==> src/rtl/control_pkg.sv <==
// Shared constants for the pipelined MIPS control path: opcode/funct
// encodings, ALU operation codes, control-bus field positions and the
// all-zero bubble words loaded into stage registers.
package control_pkg;

  // Primary opcodes (instr[31:26])
  localparam logic [5:0] OP_RTYPE = 6'h00;
  localparam logic [5:0] OP_J     = 6'h02;
  localparam logic [5:0] OP_JAL   = 6'h03;
  localparam logic [5:0] OP_BEQ   = 6'h04;
  localparam logic [5:0] OP_BNE   = 6'h05;
  localparam logic [5:0] OP_ADDI  = 6'h08;
  localparam logic [5:0] OP_SLTI  = 6'h0A;
  localparam logic [5:0] OP_ANDI  = 6'h0C;
  localparam logic [5:0] OP_ORI   = 6'h0D;
  localparam logic [5:0] OP_XORI  = 6'h0E;
  localparam logic [5:0] OP_LUI   = 6'h0F;
  localparam logic [5:0] OP_LB    = 6'h20;
  localparam logic [5:0] OP_LH    = 6'h21;
  localparam logic [5:0] OP_LW    = 6'h23;
  localparam logic [5:0] OP_LBU   = 6'h24;
  localparam logic [5:0] OP_LHU   = 6'h25;
  localparam logic [5:0] OP_SB    = 6'h28;
  localparam logic [5:0] OP_SH    = 6'h29;
  localparam logic [5:0] OP_SW    = 6'h2B;

  // R-type function codes (instr[5:0])
  localparam logic [5:0] FN_SLL  = 6'h00;
  localparam logic [5:0] FN_SRL  = 6'h02;
  localparam logic [5:0] FN_SRA  = 6'h03;
  localparam logic [5:0] FN_SLLV = 6'h04;
  localparam logic [5:0] FN_SRLV = 6'h06;
  localparam logic [5:0] FN_SRAV = 6'h07;
  localparam logic [5:0] FN_JR   = 6'h08;
  localparam logic [5:0] FN_JALR = 6'h09;
  localparam logic [5:0] FN_ADD  = 6'h20;
  localparam logic [5:0] FN_ADDU = 6'h21;
  localparam logic [5:0] FN_SUB  = 6'h22;
  localparam logic [5:0] FN_SUBU = 6'h23;
  localparam logic [5:0] FN_AND  = 6'h24;
  localparam logic [5:0] FN_OR   = 6'h25;
  localparam logic [5:0] FN_XOR  = 6'h26;
  localparam logic [5:0] FN_NOR  = 6'h27;
  localparam logic [5:0] FN_SLT  = 6'h2A;
  localparam logic [5:0] FN_SLTU = 6'h2B;

  // ALU operation codes
  typedef enum logic [3:0] {
    ALU_SLL  = 4'h0, ALU_SRL  = 4'h1, ALU_SRA  = 4'h2, ALU_ADD  = 4'h3,
    ALU_SUB  = 4'h4, ALU_AND  = 4'h5, ALU_OR   = 4'h6, ALU_XOR  = 4'h7,
    ALU_NOR  = 4'h8, ALU_SLT  = 4'h9, ALU_LUI  = 4'hA, ALU_SLLV = 4'hB,
    ALU_SRLV = 4'hC, ALU_SRAV = 4'hD, ALU_LINK = 4'hE
  } alu_code_e;

  // Execute flag field positions; the flags sit above ALUCode in the EX bus
  localparam int EXF_REGDST  = 4;
  localparam int EXF_ALUSRC1 = 3;
  localparam int EXF_ALUSRC2 = 2;
  localparam int EXF_JUMP    = 1;
  localparam int EXF_JR      = 0;

  // Memory bus field positions
  localparam int MEMB_BRANCH = 2;
  localparam int MEMB_READ   = 1;
  localparam int MEMB_WRITE  = 0;

  // Write-back bus field positions
  localparam int WBB_REGWRITE = 1;
  localparam int WBB_MEMTOREG = 0;

  // Bubble words: every control bit low
  localparam logic [4:0] BUBBLE_EXF = 5'b0;
  localparam logic [2:0] BUBBLE_MEM = 3'b0;
  localparam logic [1:0] BUBBLE_WB  = 2'b0;

endpackage

==> src/rtl/control_decoder.sv <==
// Combinational ID-stage decoder: opcode/funct to execute flags, ALU code,
// memory and write-back controls, destination register and illegal flag.
// o_uses_rt marks instructions that read rt as a source (R-type, branch,
// store), which the load-use detector needs.
module control_decoder
  import control_pkg::*;
#(
  parameter int NB_OPCODE   = 6,
  parameter int NB_REG      = 5,
  parameter int NB_ALU_CODE = 4
) (
  input  logic                   i_valid,
  input  logic [NB_OPCODE-1:0]   i_opcode,
  input  logic [NB_OPCODE-1:0]   i_funct,
  input  logic [NB_REG-1:0]      i_rt,
  input  logic [NB_REG-1:0]      i_rd,
  output logic [4:0]             o_exf,
  output logic [NB_ALU_CODE-1:0] o_alu_code,
  output logic [2:0]             o_mem,
  output logic [1:0]             o_wb,
  output logic [NB_REG-1:0]      o_wreg,
  output logic                   o_illegal,
  output logic                   o_uses_rt
);

  // Decode table; anything not valid or not recognised stays a bubble
  always_comb begin
    o_exf      = BUBBLE_EXF;
    o_mem      = BUBBLE_MEM;
    o_wb       = BUBBLE_WB;
    o_alu_code = '0;
    o_wreg     = '0;
    o_illegal  = 1'b0;
    o_uses_rt  = 1'b0;
    if (i_valid) begin
      case (i_opcode)
        OP_RTYPE: begin
          o_exf[EXF_REGDST]  = 1'b1;
          o_wb[WBB_REGWRITE] = 1'b1;
          o_wreg             = i_rd;
          o_uses_rt          = 1'b1;
          case (i_funct)
            FN_SLL:  begin o_exf[EXF_ALUSRC1] = 1'b1; o_alu_code = NB_ALU_CODE'(ALU_SLL); end
            FN_SRL:  begin o_exf[EXF_ALUSRC1] = 1'b1; o_alu_code = NB_ALU_CODE'(ALU_SRL); end
            FN_SRA:  begin o_exf[EXF_ALUSRC1] = 1'b1; o_alu_code = NB_ALU_CODE'(ALU_SRA); end
            FN_SLLV: o_alu_code = NB_ALU_CODE'(ALU_SLLV);
            FN_SRLV: o_alu_code = NB_ALU_CODE'(ALU_SRLV);
            FN_SRAV: o_alu_code = NB_ALU_CODE'(ALU_SRAV);
            FN_JR: begin
              o_exf[EXF_JR]      = 1'b1;
              o_wb[WBB_REGWRITE] = 1'b0;
              o_wreg             = '0;
            end
            FN_JALR: begin
              o_exf[EXF_JR] = 1'b1;
              o_alu_code    = NB_ALU_CODE'(ALU_LINK);
            end
            FN_ADD, FN_ADDU: o_alu_code = NB_ALU_CODE'(ALU_ADD);
            FN_SUB, FN_SUBU: o_alu_code = NB_ALU_CODE'(ALU_SUB);
            FN_AND:          o_alu_code = NB_ALU_CODE'(ALU_AND);
            FN_OR:           o_alu_code = NB_ALU_CODE'(ALU_OR);
            FN_XOR:          o_alu_code = NB_ALU_CODE'(ALU_XOR);
            FN_NOR:          o_alu_code = NB_ALU_CODE'(ALU_NOR);
            FN_SLT, FN_SLTU: o_alu_code = NB_ALU_CODE'(ALU_SLT);
            default:         o_alu_code = '0;
          endcase
        end
        OP_J: o_exf[EXF_JUMP] = 1'b1;
        OP_JAL: begin
          o_exf[EXF_JUMP]    = 1'b1;
          o_wb[WBB_REGWRITE] = 1'b1;
          o_wreg             = '1;
          o_alu_code         = NB_ALU_CODE'(ALU_LINK);
        end
        OP_BEQ, OP_BNE: begin
          o_mem[MEMB_BRANCH] = 1'b1;
          o_alu_code         = NB_ALU_CODE'(ALU_SUB);
          o_uses_rt          = 1'b1;
        end
        OP_LB, OP_LH, OP_LW, OP_LBU, OP_LHU: begin
          o_exf[EXF_ALUSRC2] = 1'b1;
          o_mem[MEMB_READ]   = 1'b1;
          o_wb[WBB_REGWRITE] = 1'b1;
          o_wb[WBB_MEMTOREG] = 1'b1;
          o_wreg             = i_rt;
          o_alu_code         = NB_ALU_CODE'(ALU_ADD);
        end
        OP_SB, OP_SH, OP_SW: begin
          o_exf[EXF_ALUSRC2] = 1'b1;
          o_mem[MEMB_WRITE]  = 1'b1;
          o_alu_code         = NB_ALU_CODE'(ALU_ADD);
          o_uses_rt          = 1'b1;
        end
        OP_ADDI, OP_ANDI, OP_ORI, OP_XORI, OP_SLTI, OP_LUI: begin
          o_exf[EXF_ALUSRC2] = 1'b1;
          o_wb[WBB_REGWRITE] = 1'b1;
          o_wreg             = i_rt;
          case (i_opcode)
            OP_ANDI: o_alu_code = NB_ALU_CODE'(ALU_AND);
            OP_ORI:  o_alu_code = NB_ALU_CODE'(ALU_OR);
            OP_XORI: o_alu_code = NB_ALU_CODE'(ALU_XOR);
            OP_SLTI: o_alu_code = NB_ALU_CODE'(ALU_SLT);
            OP_LUI:  o_alu_code = NB_ALU_CODE'(ALU_LUI);
            default: o_alu_code = NB_ALU_CODE'(ALU_ADD);
          endcase
        end
        default: o_illegal = 1'b1;
      endcase
    end
  end

endmodule

==> src/rtl/control_pipe.sv <==
// Pipelined control path: decodes the IF/ID instruction and carries its
// controls through ID/EX, EX/MEM and MEM/WB. Generates load-use stall,
// IF/ID squash on taken branches and jumps, and global halt.
// i_valid qualifies the IF/ID contents: when low the instruction is
// treated as a bubble and can neither stall nor flush.
// Precedence on each edge: reset > halt > flush > load-use > normal.
module control_pipe
  import control_pkg::*;
#(
  parameter int NB_OPCODE   = 6,
  parameter int NB_REG      = 5,
  parameter int NB_ALU_CODE = 4,
  parameter int HAZARD_EN   = 1
) (
  input  logic                     clk,
  input  logic                     reset,
  input  logic                     i_valid,
  input  logic [NB_OPCODE-1:0]     i_opcode,
  input  logic [NB_OPCODE-1:0]     i_funct,
  input  logic [NB_REG-1:0]        i_rs,
  input  logic [NB_REG-1:0]        i_rt,
  input  logic [NB_REG-1:0]        i_rd,
  input  logic                     i_flush,
  input  logic                     i_halt,
  output logic [5+NB_ALU_CODE-1:0] o_ex_bus,
  output logic [2:0]               o_ex_mem_bus,
  output logic [NB_REG-1:0]        o_ex_wreg,
  output logic                     o_ex_regwrite,
  output logic [1:0]               o_wb_bus,
  output logic [NB_REG-1:0]        o_wb_wreg,
  output logic                     o_stall,
  output logic                     o_pc_write,
  output logic                     o_ifid_write,
  output logic                     o_ifid_flush,
  output logic                     o_illegal
);

  localparam bit HAZARD_ON = (HAZARD_EN != 0);

  // Decode results
  logic [4:0]             dec_exf;
  logic [NB_ALU_CODE-1:0] dec_alu;
  logic [2:0]             dec_mem;
  logic [1:0]             dec_wb;
  logic [NB_REG-1:0]      dec_wreg;
  logic                   dec_illegal;
  logic                   dec_uses_rt;

  // ID/EX stage
  logic [4:0]             idex_exf;
  logic [NB_ALU_CODE-1:0] idex_alu;
  logic [2:0]             idex_mem;
  logic [1:0]             idex_wb;
  logic [NB_REG-1:0]      idex_wreg;
  logic                   idex_illegal;

  // EX/MEM stage
  logic [2:0]             exmem_mem;
  logic [1:0]             exmem_wb;
  logic [NB_REG-1:0]      exmem_wreg;

  // MEM/WB stage
  logic [1:0]             memwb_wb;
  logic [NB_REG-1:0]      memwb_wreg;

  logic load_use;
  logic stall;
  logic dec_redirect;

  control_decoder #(
    .NB_OPCODE   (NB_OPCODE),
    .NB_REG      (NB_REG),
    .NB_ALU_CODE (NB_ALU_CODE)
  ) u_decoder (
    .i_valid    (i_valid),
    .i_opcode   (i_opcode),
    .i_funct    (i_funct),
    .i_rt       (i_rt),
    .i_rd       (i_rd),
    .o_exf      (dec_exf),
    .o_alu_code (dec_alu),
    .o_mem      (dec_mem),
    .o_wb       (dec_wb),
    .o_wreg     (dec_wreg),
    .o_illegal  (dec_illegal),
    .o_uses_rt  (dec_uses_rt)
  );

  // Load-use detect against the load sitting in ID/EX; a zero destination
  // never matches, so rt=0 / wreg=0 cases cannot stall
  always_comb begin
    load_use = HAZARD_ON && i_valid && idex_mem[MEMB_READ] && (idex_wreg != '0) &&
               ((idex_wreg == i_rs) || (dec_uses_rt && (idex_wreg == i_rt)));
    stall        = load_use && !i_halt && !i_flush;
    dec_redirect = dec_exf[EXF_JUMP] || dec_exf[EXF_JR];
  end

  // Stage register advance with reset/halt/flush/stall precedence
  always_ff @(posedge clk) begin
    if (reset) begin
      idex_exf     <= BUBBLE_EXF;
      idex_alu     <= '0;
      idex_mem     <= BUBBLE_MEM;
      idex_wb      <= BUBBLE_WB;
      idex_wreg    <= '0;
      idex_illegal <= 1'b0;
      exmem_mem    <= BUBBLE_MEM;
      exmem_wb     <= BUBBLE_WB;
      exmem_wreg   <= '0;
      memwb_wb     <= BUBBLE_WB;
      memwb_wreg   <= '0;
    end else if (!i_halt) begin
      if (i_flush || stall) begin
        idex_exf     <= BUBBLE_EXF;
        idex_alu     <= '0;
        idex_mem     <= BUBBLE_MEM;
        idex_wb      <= BUBBLE_WB;
        idex_wreg    <= '0;
        idex_illegal <= 1'b0;
      end else begin
        idex_exf     <= dec_exf;
        idex_alu     <= dec_alu;
        idex_mem     <= dec_mem;
        idex_wb      <= dec_wb;
        idex_wreg    <= dec_wreg;
        idex_illegal <= dec_illegal;
      end
      if (i_flush) begin
        exmem_mem  <= BUBBLE_MEM;
        exmem_wb   <= BUBBLE_WB;
        exmem_wreg <= '0;
      end else begin
        exmem_mem  <= idex_mem;
        exmem_wb   <= idex_wb;
        exmem_wreg <= idex_wreg;
      end
      memwb_wb   <= exmem_wb;
      memwb_wreg <= exmem_wreg;
    end
  end

  // Front-end enables and stage outputs; a stalled jump keeps IF/ID so
  // it is not squashed until it actually leaves ID
  always_comb begin
    o_stall       = stall;
    o_pc_write    = !i_halt && !stall;
    o_ifid_write  = !i_halt && !stall;
    o_ifid_flush  = !i_halt && (i_flush || (dec_redirect && !stall));
    o_ex_bus      = {idex_exf, idex_alu};
    o_ex_mem_bus  = exmem_mem;
    o_ex_wreg     = exmem_wreg;
    o_ex_regwrite = exmem_wb[WBB_REGWRITE];
    o_wb_bus      = memwb_wb;
    o_wb_wreg     = memwb_wreg;
    o_illegal     = idex_illegal;
  end

endmodule
==> config.mk <==
export PLATFORM = ihp-sg13g2
export DESIGN_NAME = control_pipe
export DESIGN_NICKNAME = d
export VERILOG_FILES = /design/src/rtl/control_pkg.sv /design/src/rtl/control_decoder.sv /design/src/rtl/control_pipe.sv
export SDC_FILE = /design/constraint.sdc
export NUM_CORES = 1
export LEC_CHECK = 0
export BUFFER_PORTS_ARGS = -buffer_cell sg13g2_buf_1
export CELL_PAD_IN_SITES_DETAIL_PLACEMENT = 1
export CELL_PAD_IN_SITES_GLOBAL_PLACEMENT = 2
export CORE_MARGIN = 25
export CORE_UTILIZATION = 33
export DETAILED_ROUTE_END_ITERATION = 6
export PLACE_DENSITY_LB_ADDON = 0.08
export SYNTH_ARGS = -nofsm -noshare
export SYNTH_HDL_FRONTEND = slang
export SYNTH_HIERARCHICAL = 1
export SYNTH_SLANG_ARGS = --single-unit
==> constraint.sdc <==
create_clock -name clk -period 1.5 [get_ports clk]
set_input_delay 0.075 -clock clk [delete_from_list [all_inputs] [get_ports clk]]
set_output_delay 0.075 -clock clk [all_outputs]
set_load 0.05 [all_outputs]
== Word level (Yosys, flattened, before mapping) ==
Index checks and enable logic that the tools add are counted.

* Bits in registers: 37
* Bits in latches: 0
* Memory bits (writable): 0
* Bits in read-only memories: 0
* Bits of input ports: 32
* Output and inout port bits: 30
* Memories kept: 0

* Add/subtract/negate cells: 0
* Multiply operators: 0
* Divide/modulo/power cells: 0
* Magnitude comparators: 0
* Eq/ne operators: 37
* Shift-type cells: 0
* Muxes and demuxes: 34
* Bitwise operators: 0
* Reductions and logical operators: 35

{| class="wikitable"
|+ Operators with widths
! kind !! count
|-
| 6-bit equality test, second input constant || 18
|-
| 4-bit one-hot mux with 13 select lines || 1
|-
| 6-bit by 4-bit equality test with 1-bit output, second input constant || 8
|-
| 4-bit one-hot mux with 5 select lines || 2
|-
| 6-bit by 3-bit equality test with 1-bit output, second input constant || 5
|-
| 5-bit 2-to-1 mux || 6
|-
| 6-bit by 2-bit equality test with 1-bit output, second input constant || 4
|-
| 19-bit OR reduction || 1
|-
| 5-bit one-hot mux with 3 select lines || 1
|-
| 1-bit 2-to-1 mux || 14
|-
| 14-bit OR reduction || 1
|-
| 6-bit logical NOT || 2
|-
| 12-bit OR reduction || 1
|-
| 2-bit OR reduction || 6
|-
| 6-bit OR reduction || 2
|-
| 11-bit OR reduction || 1
|-
| 5-bit equality test || 2
|-
| 1-bit logical AND || 9
|-
| 3-bit 2-to-1 mux || 3
|-
| 2-bit 2-to-1 mux || 4
|-
| 4-bit 2-to-1 mux || 2
|-
| 8-bit OR reduction || 1
|-
| 3-bit OR reduction || 2
|-
| 5-bit nonzero test || 1
|-
| other kinds (4) || 9
|}

== Logic depth before layout (Yosys ltp) ==
* Depth after elaboration: 13
* Gate-level depth with buffers: 11
* Mapped depth without buffers: 9

== By module ==
Netlist, hierarchy kept.

{| class="wikitable"
|+ Modules (own cells, without submodules)
! module !! times used !! cells an instance !! area an instance (um^2) !! sequential area each (um^2)
|-
| control_pipe || 1 || 197 || 3,131.6 || 1,812.6
|-
| control_decoder || 1 || 118 || 1,168.2 || 0.0
|}

== Least setup slack after synthesis ==
OpenSTA, ideal clock, no wires.

* Path kind: in2out
* Start point: in i_opcode[3]
* End point: out o_pc_write
* Arrival: 1.729 ns
* Data required time: 1.425 ns
* Path slack: -0.304 ns
* Cell stages on the path: 10
* Buffers on the path: 2
* Cells stage by stage: buf_1 nor2_1 nand3_1 a21oi_1 and2_1 and2_1 a22oi_1 nor2_1 nor2_1 buf_1

* Cells in the longest elaborated chain, start to end: 11
* Elaborated cells on any way between the ends: 16
* Those cells by class: eq/ne (5); mux (2); reduce/logical (9)

{| class="wikitable"
|+ RTL lines
! item !! RTL line !! RTL
|-
| start: declaration || control_pipe.sv:18 || <nowiki>input logic [NB_OPCODE-1:0] i_opcode,</nowiki>
|-
| 6-bit by 3-bit equality test with 1-bit output, or another cell as far along || control_decoder.sv:36 || <nowiki>case (i_opcode)</nowiki>
|-
| 6-bit OR reduction (no source line) (*) || n/a ||
|-
| 1-bit 2-to-1 mux (*) || control_decoder.sv:36 ||
|-
| 1-bit 2-to-1 mux (*) || control_decoder.sv:35 || <nowiki>if (i_valid) begin</nowiki>
|-
| named net dec_uses_rt || control_pipe.sv:47 || <nowiki>logic dec_uses_rt;</nowiki>
|-
| 1-bit logical AND (*) || control_pipe.sv:93 || <nowiki>((idex_wreg == i_rs) || (dec_uses_rt && (idex_wreg == i_rt)));</nowiki>
|-
| 1-bit logical OR (*) || control_pipe.sv:93 ||
|-
| 1-bit logical AND (*) || control_pipe.sv:92 || <nowiki>load_use = HAZARD_ON && i_valid && idex_mem[MEMB_READ] && (idex_wreg != '0) &&</nowiki>
|-
| 1-bit logical AND (*) (2 in a row) || control_pipe.sv:94 || <nowiki>stall = load_use && !i_halt && !i_flush;</nowiki>
|-
| named net o_stall || control_pipe.sv:31 || <nowiki>output logic o_stall,</nowiki>
|-
| 1-bit logical NOT (*) || n/a ||
|-
| 1-bit logical AND (*) || n/a ||
|-
| end: declaration || control_pipe.sv:32 || <nowiki>output logic o_pc_write,</nowiki>
|}

Mark *: on every way through the listed nets, which the timed path passes. The rest lies on a longest branch.

== Final worst setup path ==
* Start point: in i_opcode[0]
* End point: out o_ifid_flush

* Elaborated cells on any way between the ends: 25
* Those cells by class: eq/ne (7); mux (5); reduce/logical (13)

{| class="wikitable"
|+ RTL lines
! item !! RTL line !! RTL
|-
| 6-bit logical NOT || control_decoder.sv:36 ||
|-
| 1-bit 2-to-1 mux || control_decoder.sv:36 ||
|-
| 5-bit 2-to-1 mux || control_decoder.sv:35 ||
|-
| named net dec_exf[0] || control_pipe.sv:41 || <nowiki>logic [4:0] dec_exf;</nowiki>
|-
| 1-bit logical OR || control_pipe.sv:95 || <nowiki>dec_redirect = dec_exf[EXF_JUMP] || dec_exf[EXF_JR];</nowiki>
|-
| 1-bit logical AND || control_pipe.sv:148 || <nowiki>o_ifid_flush = !i_halt && (i_flush || (dec_redirect && !stall));</nowiki>
|-
| 1-bit logical OR || control_pipe.sv:148 ||
|-
| 1-bit logical AND || control_pipe.sv:148 ||
|-
| end: declaration || control_pipe.sv:34 || <nowiki>output logic o_ifid_flush,</nowiki>
|}

The timed path passes the listed nets, and every way through them passes these cells.

==> impl_results.md <==
* Worst-path cell with the longest stage delay: or2_2
* Hold Vio Cnt, Final at 0
* Floorplan core area at roughly 12000 µm²
* Drt wl/cell at around 23 µm
* CTS H-tree depth at 3
* Most used DFF post-synth: dfrbpq_1
* Mean Syn Cell Area at roughly 14 µm²
* Filler cells at 963
* Slew of the pin with the lowest slew margin at 0.2686 ns
* Reg2reg setup slack at 0.26 ns
* Critical path start-end classification: input pin to primary output
* Total length of routed wires at 10260 µm
* Multi-input combinational cell area at 2072 µm²
* Cell chain of the critical path: buf_1 > buf_1 > nor4_2 > nand3_1 > or2_2 > nor4_2 > nor3_1 > nor3_1 > buf_8
* Setup Buffers After CTS at 0
* Instance count of the mapped netlist at about 320
* WL Metal2 at 5877 µm
* Share of cells above drive strength 1 at 0.05251
* Kind of start point of the critical path: input pin
* I/O pin count at 62
* RSZ-0062 raised after global routing: no
* Aggregate global-route resource usage at 0.05479
* Buffers added on ports at 61
* Leakage at 416.9 nW
* Maximum capacitance violations at 0
* Clock Latency Late Sink at 0.23 ns
* Global-route wire length before repair at 16230 µm
* Final hold slack at 0.08045 ns
* Utilization after layout at 0.4252
* Buffering stage count on the worst path with inverters included at 3
* Data arrival at the endpoint of the critical path at 1.29 ns
* TritonCTS sink count at 37
* Total power at 0.002011 W
* Worst Path Max Fanout at 6
* Starting Density at 0.3463
* Final period util at 0.9095
* Fin. max-slew vios at 0
* Result of the run: finished, final reports clean
* Clock transition at path regs at 0.04 ns
* Hold_sp: reset
* Critical Path Max Stage Delay at 0.19 ns
* Drt drc at 0
* Crit end category: primary output
* Floorplan die area at 26950 µm²
* Hold-fix buffers, CTS at 0
* Signed area change from the synthesized netlist to the final layout at 22.78%
* Final critical-path required period at 1.364 ns
* Fmax at 733.0 MHz
* Post-Syn Area at 4300 µm²
* Length of routed Metal3 wiring at 4302 µm
* Max-fanout violation count at 0
* Via count of the first global-routing pass at 2460
* Commonest cells after routing, fill and taps aside: buf_1 (89), inv_1 (41), nand2_1 (37), dfrbpq_1 (37), tiehi (37)
* Most frequent standard cell in the layout excluding fill and tap cells: buf_1
* Placer Congestion at 0.5002
* Ratio of routed vias to standard cells at 5.221
* Post-detail-place hpwl at 8748 µm
* Total of cells resized after clock tree synthesis at 0
* Fin Clk Skew at between 0.003 and 0.004 ns
* Worst rel slew slack at 0.8929
* Peak ir drop on the vdd network at roughly 3800 µV
* Detail Route Antenna Nets at 0
* Clock root cell: buf_4
* First drt pass iteration count at 4
* Die width at 164.2 µm
* Source of the worst register-to-register timing path: idex_wreg[4]$_SDFFE_PP0N_
* Source of the critical timing path: i_opcode[0]
* Crit path max-delay family: simple AND/OR/NAND/NOR gates
* Path type of the worst min-delay path: input pin to register
* Sequential share of the synthesized area at 0.4216
* Number of distinct library cell variants in the gate-level netlist after synthesis at 29
* Rows at 29
* Metal4 wire length at 84 µm
* Sequential cell area at 1813 µm²
* Number of antenna diodes at 0
* #FFs+latches synth at 37
* Via total after detailed routing at 2287
* Number of DRC markers in iteration 0 at 130
* Max Root-Sink Buffers at 2
* Number of nets in the final layout at about 470
* Yosys Warn Count at 4
* P per Cell Area at 380.8 nW/µm²
* Data required time of the critical path at 1.42 ns
* Number of tap instances at 0
* Finish-stage setup viols at 0
* Pin count of the biggest net entering global routing at 9
* Y dimension of the die at 164.2 µm
* Overflow after GRT at 0
* Initial antenna violation count at 0
* Setup_tns at 0 ns
* CTS tree: built
* Number of buffers added by the clock tree synthesis step at 9
[worst paths after layout]
check / to / cells past startpoint
setup / recovery: o_ifid_flush / 9
hold / removal: o_wb_bus[1]$_SDFFE_PP0N_ / 2
setup reg to reg: idex_wb[1]$_SDFFE_PP0N_ / 7
hold reg to reg: idex_exf[3]$_SDFFE_PP0N_ / 2
[worst reg2reg max path: stages (launching register included)]
cell and delay (ns):
dfrbpq_1 0.23, xor2_1 0.12, nor3_1 0.15, a22oi_1 0.14, o21ai_1 0.14, buf_1 0.16, buf_8 0.11, o21ai_1 0.06
[synth_stat cells, types with 3 or more instances]
| cell | instances | share of area |
|---|---|---|
| nand3_1 | 11 | 0.023 |
| and3_1 | 3 | 0.0089 |
| dfrbpq_1 | 37 | 0.42 |
| or2_1 | 3 | 0.0063 |
| buf_8 | 3 | 0.016 |
| nand4_1 | 3 | 0.0076 |
| buf_1 | 15 | 0.025 |
| nor2_1 | 23 | 0.039 |
| nand2b_1 | 11 | 0.023 |
| o21ai_1 | 34 | 0.072 |
| nor4_2 | 3 | 0.015 |
| and2_1 | 4 | 0.0084 |
| a21o_1 | 3 | 0.0089 |
| xnor2_1 | 4 | 0.014 |
| nand2_1 | 37 | 0.062 |
| nor3_1 | 16 | 0.034 |
| a22oi_1 | 9 | 0.023 |
| a21oi_1 | 28 | 0.059 |
| nor2b_1 | 11 | 0.023 |
| inv_1 | 38 | 0.048 |
| xor2_1 | 9 | 0.030 |
[per-layer routing]
metal,track usage,share of wire,up-vias
Metal5,0,0,-
Metal4,0,0.0082,0
Metal3,0.08011,0.42,8
Metal2,0.1467,0.57,1002
Metal1,-,-,1277
[sequential cells by signal, indices dropped and copies added, names as in the netlist]
| signal | flops |
|---|---|
| idex_mem | 3 |
| o_wb_bus | 2 |
| o_illegal | 1 |
| idex_wb | 2 |
| o_ex_mem_bus | 3 |
| exmem_wb | 2 |
| o_wb_wreg | 5 |
| o_ex_wreg | 5 |
| idex_exf | 5 |
| idex_alu | 4 |
| idex_wreg | 5 |
[cells by family (layout without fill, tap and decap cells)]
group | Yosys count | count (layout) | share of synthesized area
AO/OA/AOI/OAI | 75 | 75 | 0.1658
multiplexers | 1 | 1 | 0.004642
AND/OR/NAND/NOR | 130 | 130 | 0.2658
buffers and inverters | 58 | 145 | 0.09663
other | 1 | 37 | 0.001688
flip-flops | 37 | 37 | 0.4216
XOR/XNOR | 13 | 13 | 0.04389
[layout make-up]
type,count,area share
clock buffer,9,0.02474
clock inverter,3,0.003093
inverter,38,0.03918
multi-input combinational,219,0.3924
sequential,37,0.3433
tie,37,0.05086
timing repair buffer,95,0.1464
[through the flow]
| step | cell area, µm² | worst slack, ns | cells |
|---|---|---|---|
| finish | 5280 | 0.1357 | 438 |
| global route | 5280 | 0.002535 | 438 |
| CTS | 5265 | 0.05735 | 436 |
| detailed placement | 5118 | 0.05936 | 424 |
| global placement | 5118 | 0.03948 | 424 |
| floorplan | 4569 | 0.01596 | 351 |
[report_power, final]
| group | internal (W) | switching (W) |
|---|---|---|
| sequential | 0.00134 | 0.00000229 |
| clock | 0.000226 | 0.000239 |
| combinational | 0.0000764 | 0.000129 |
(Power assumes the default switching activity.)
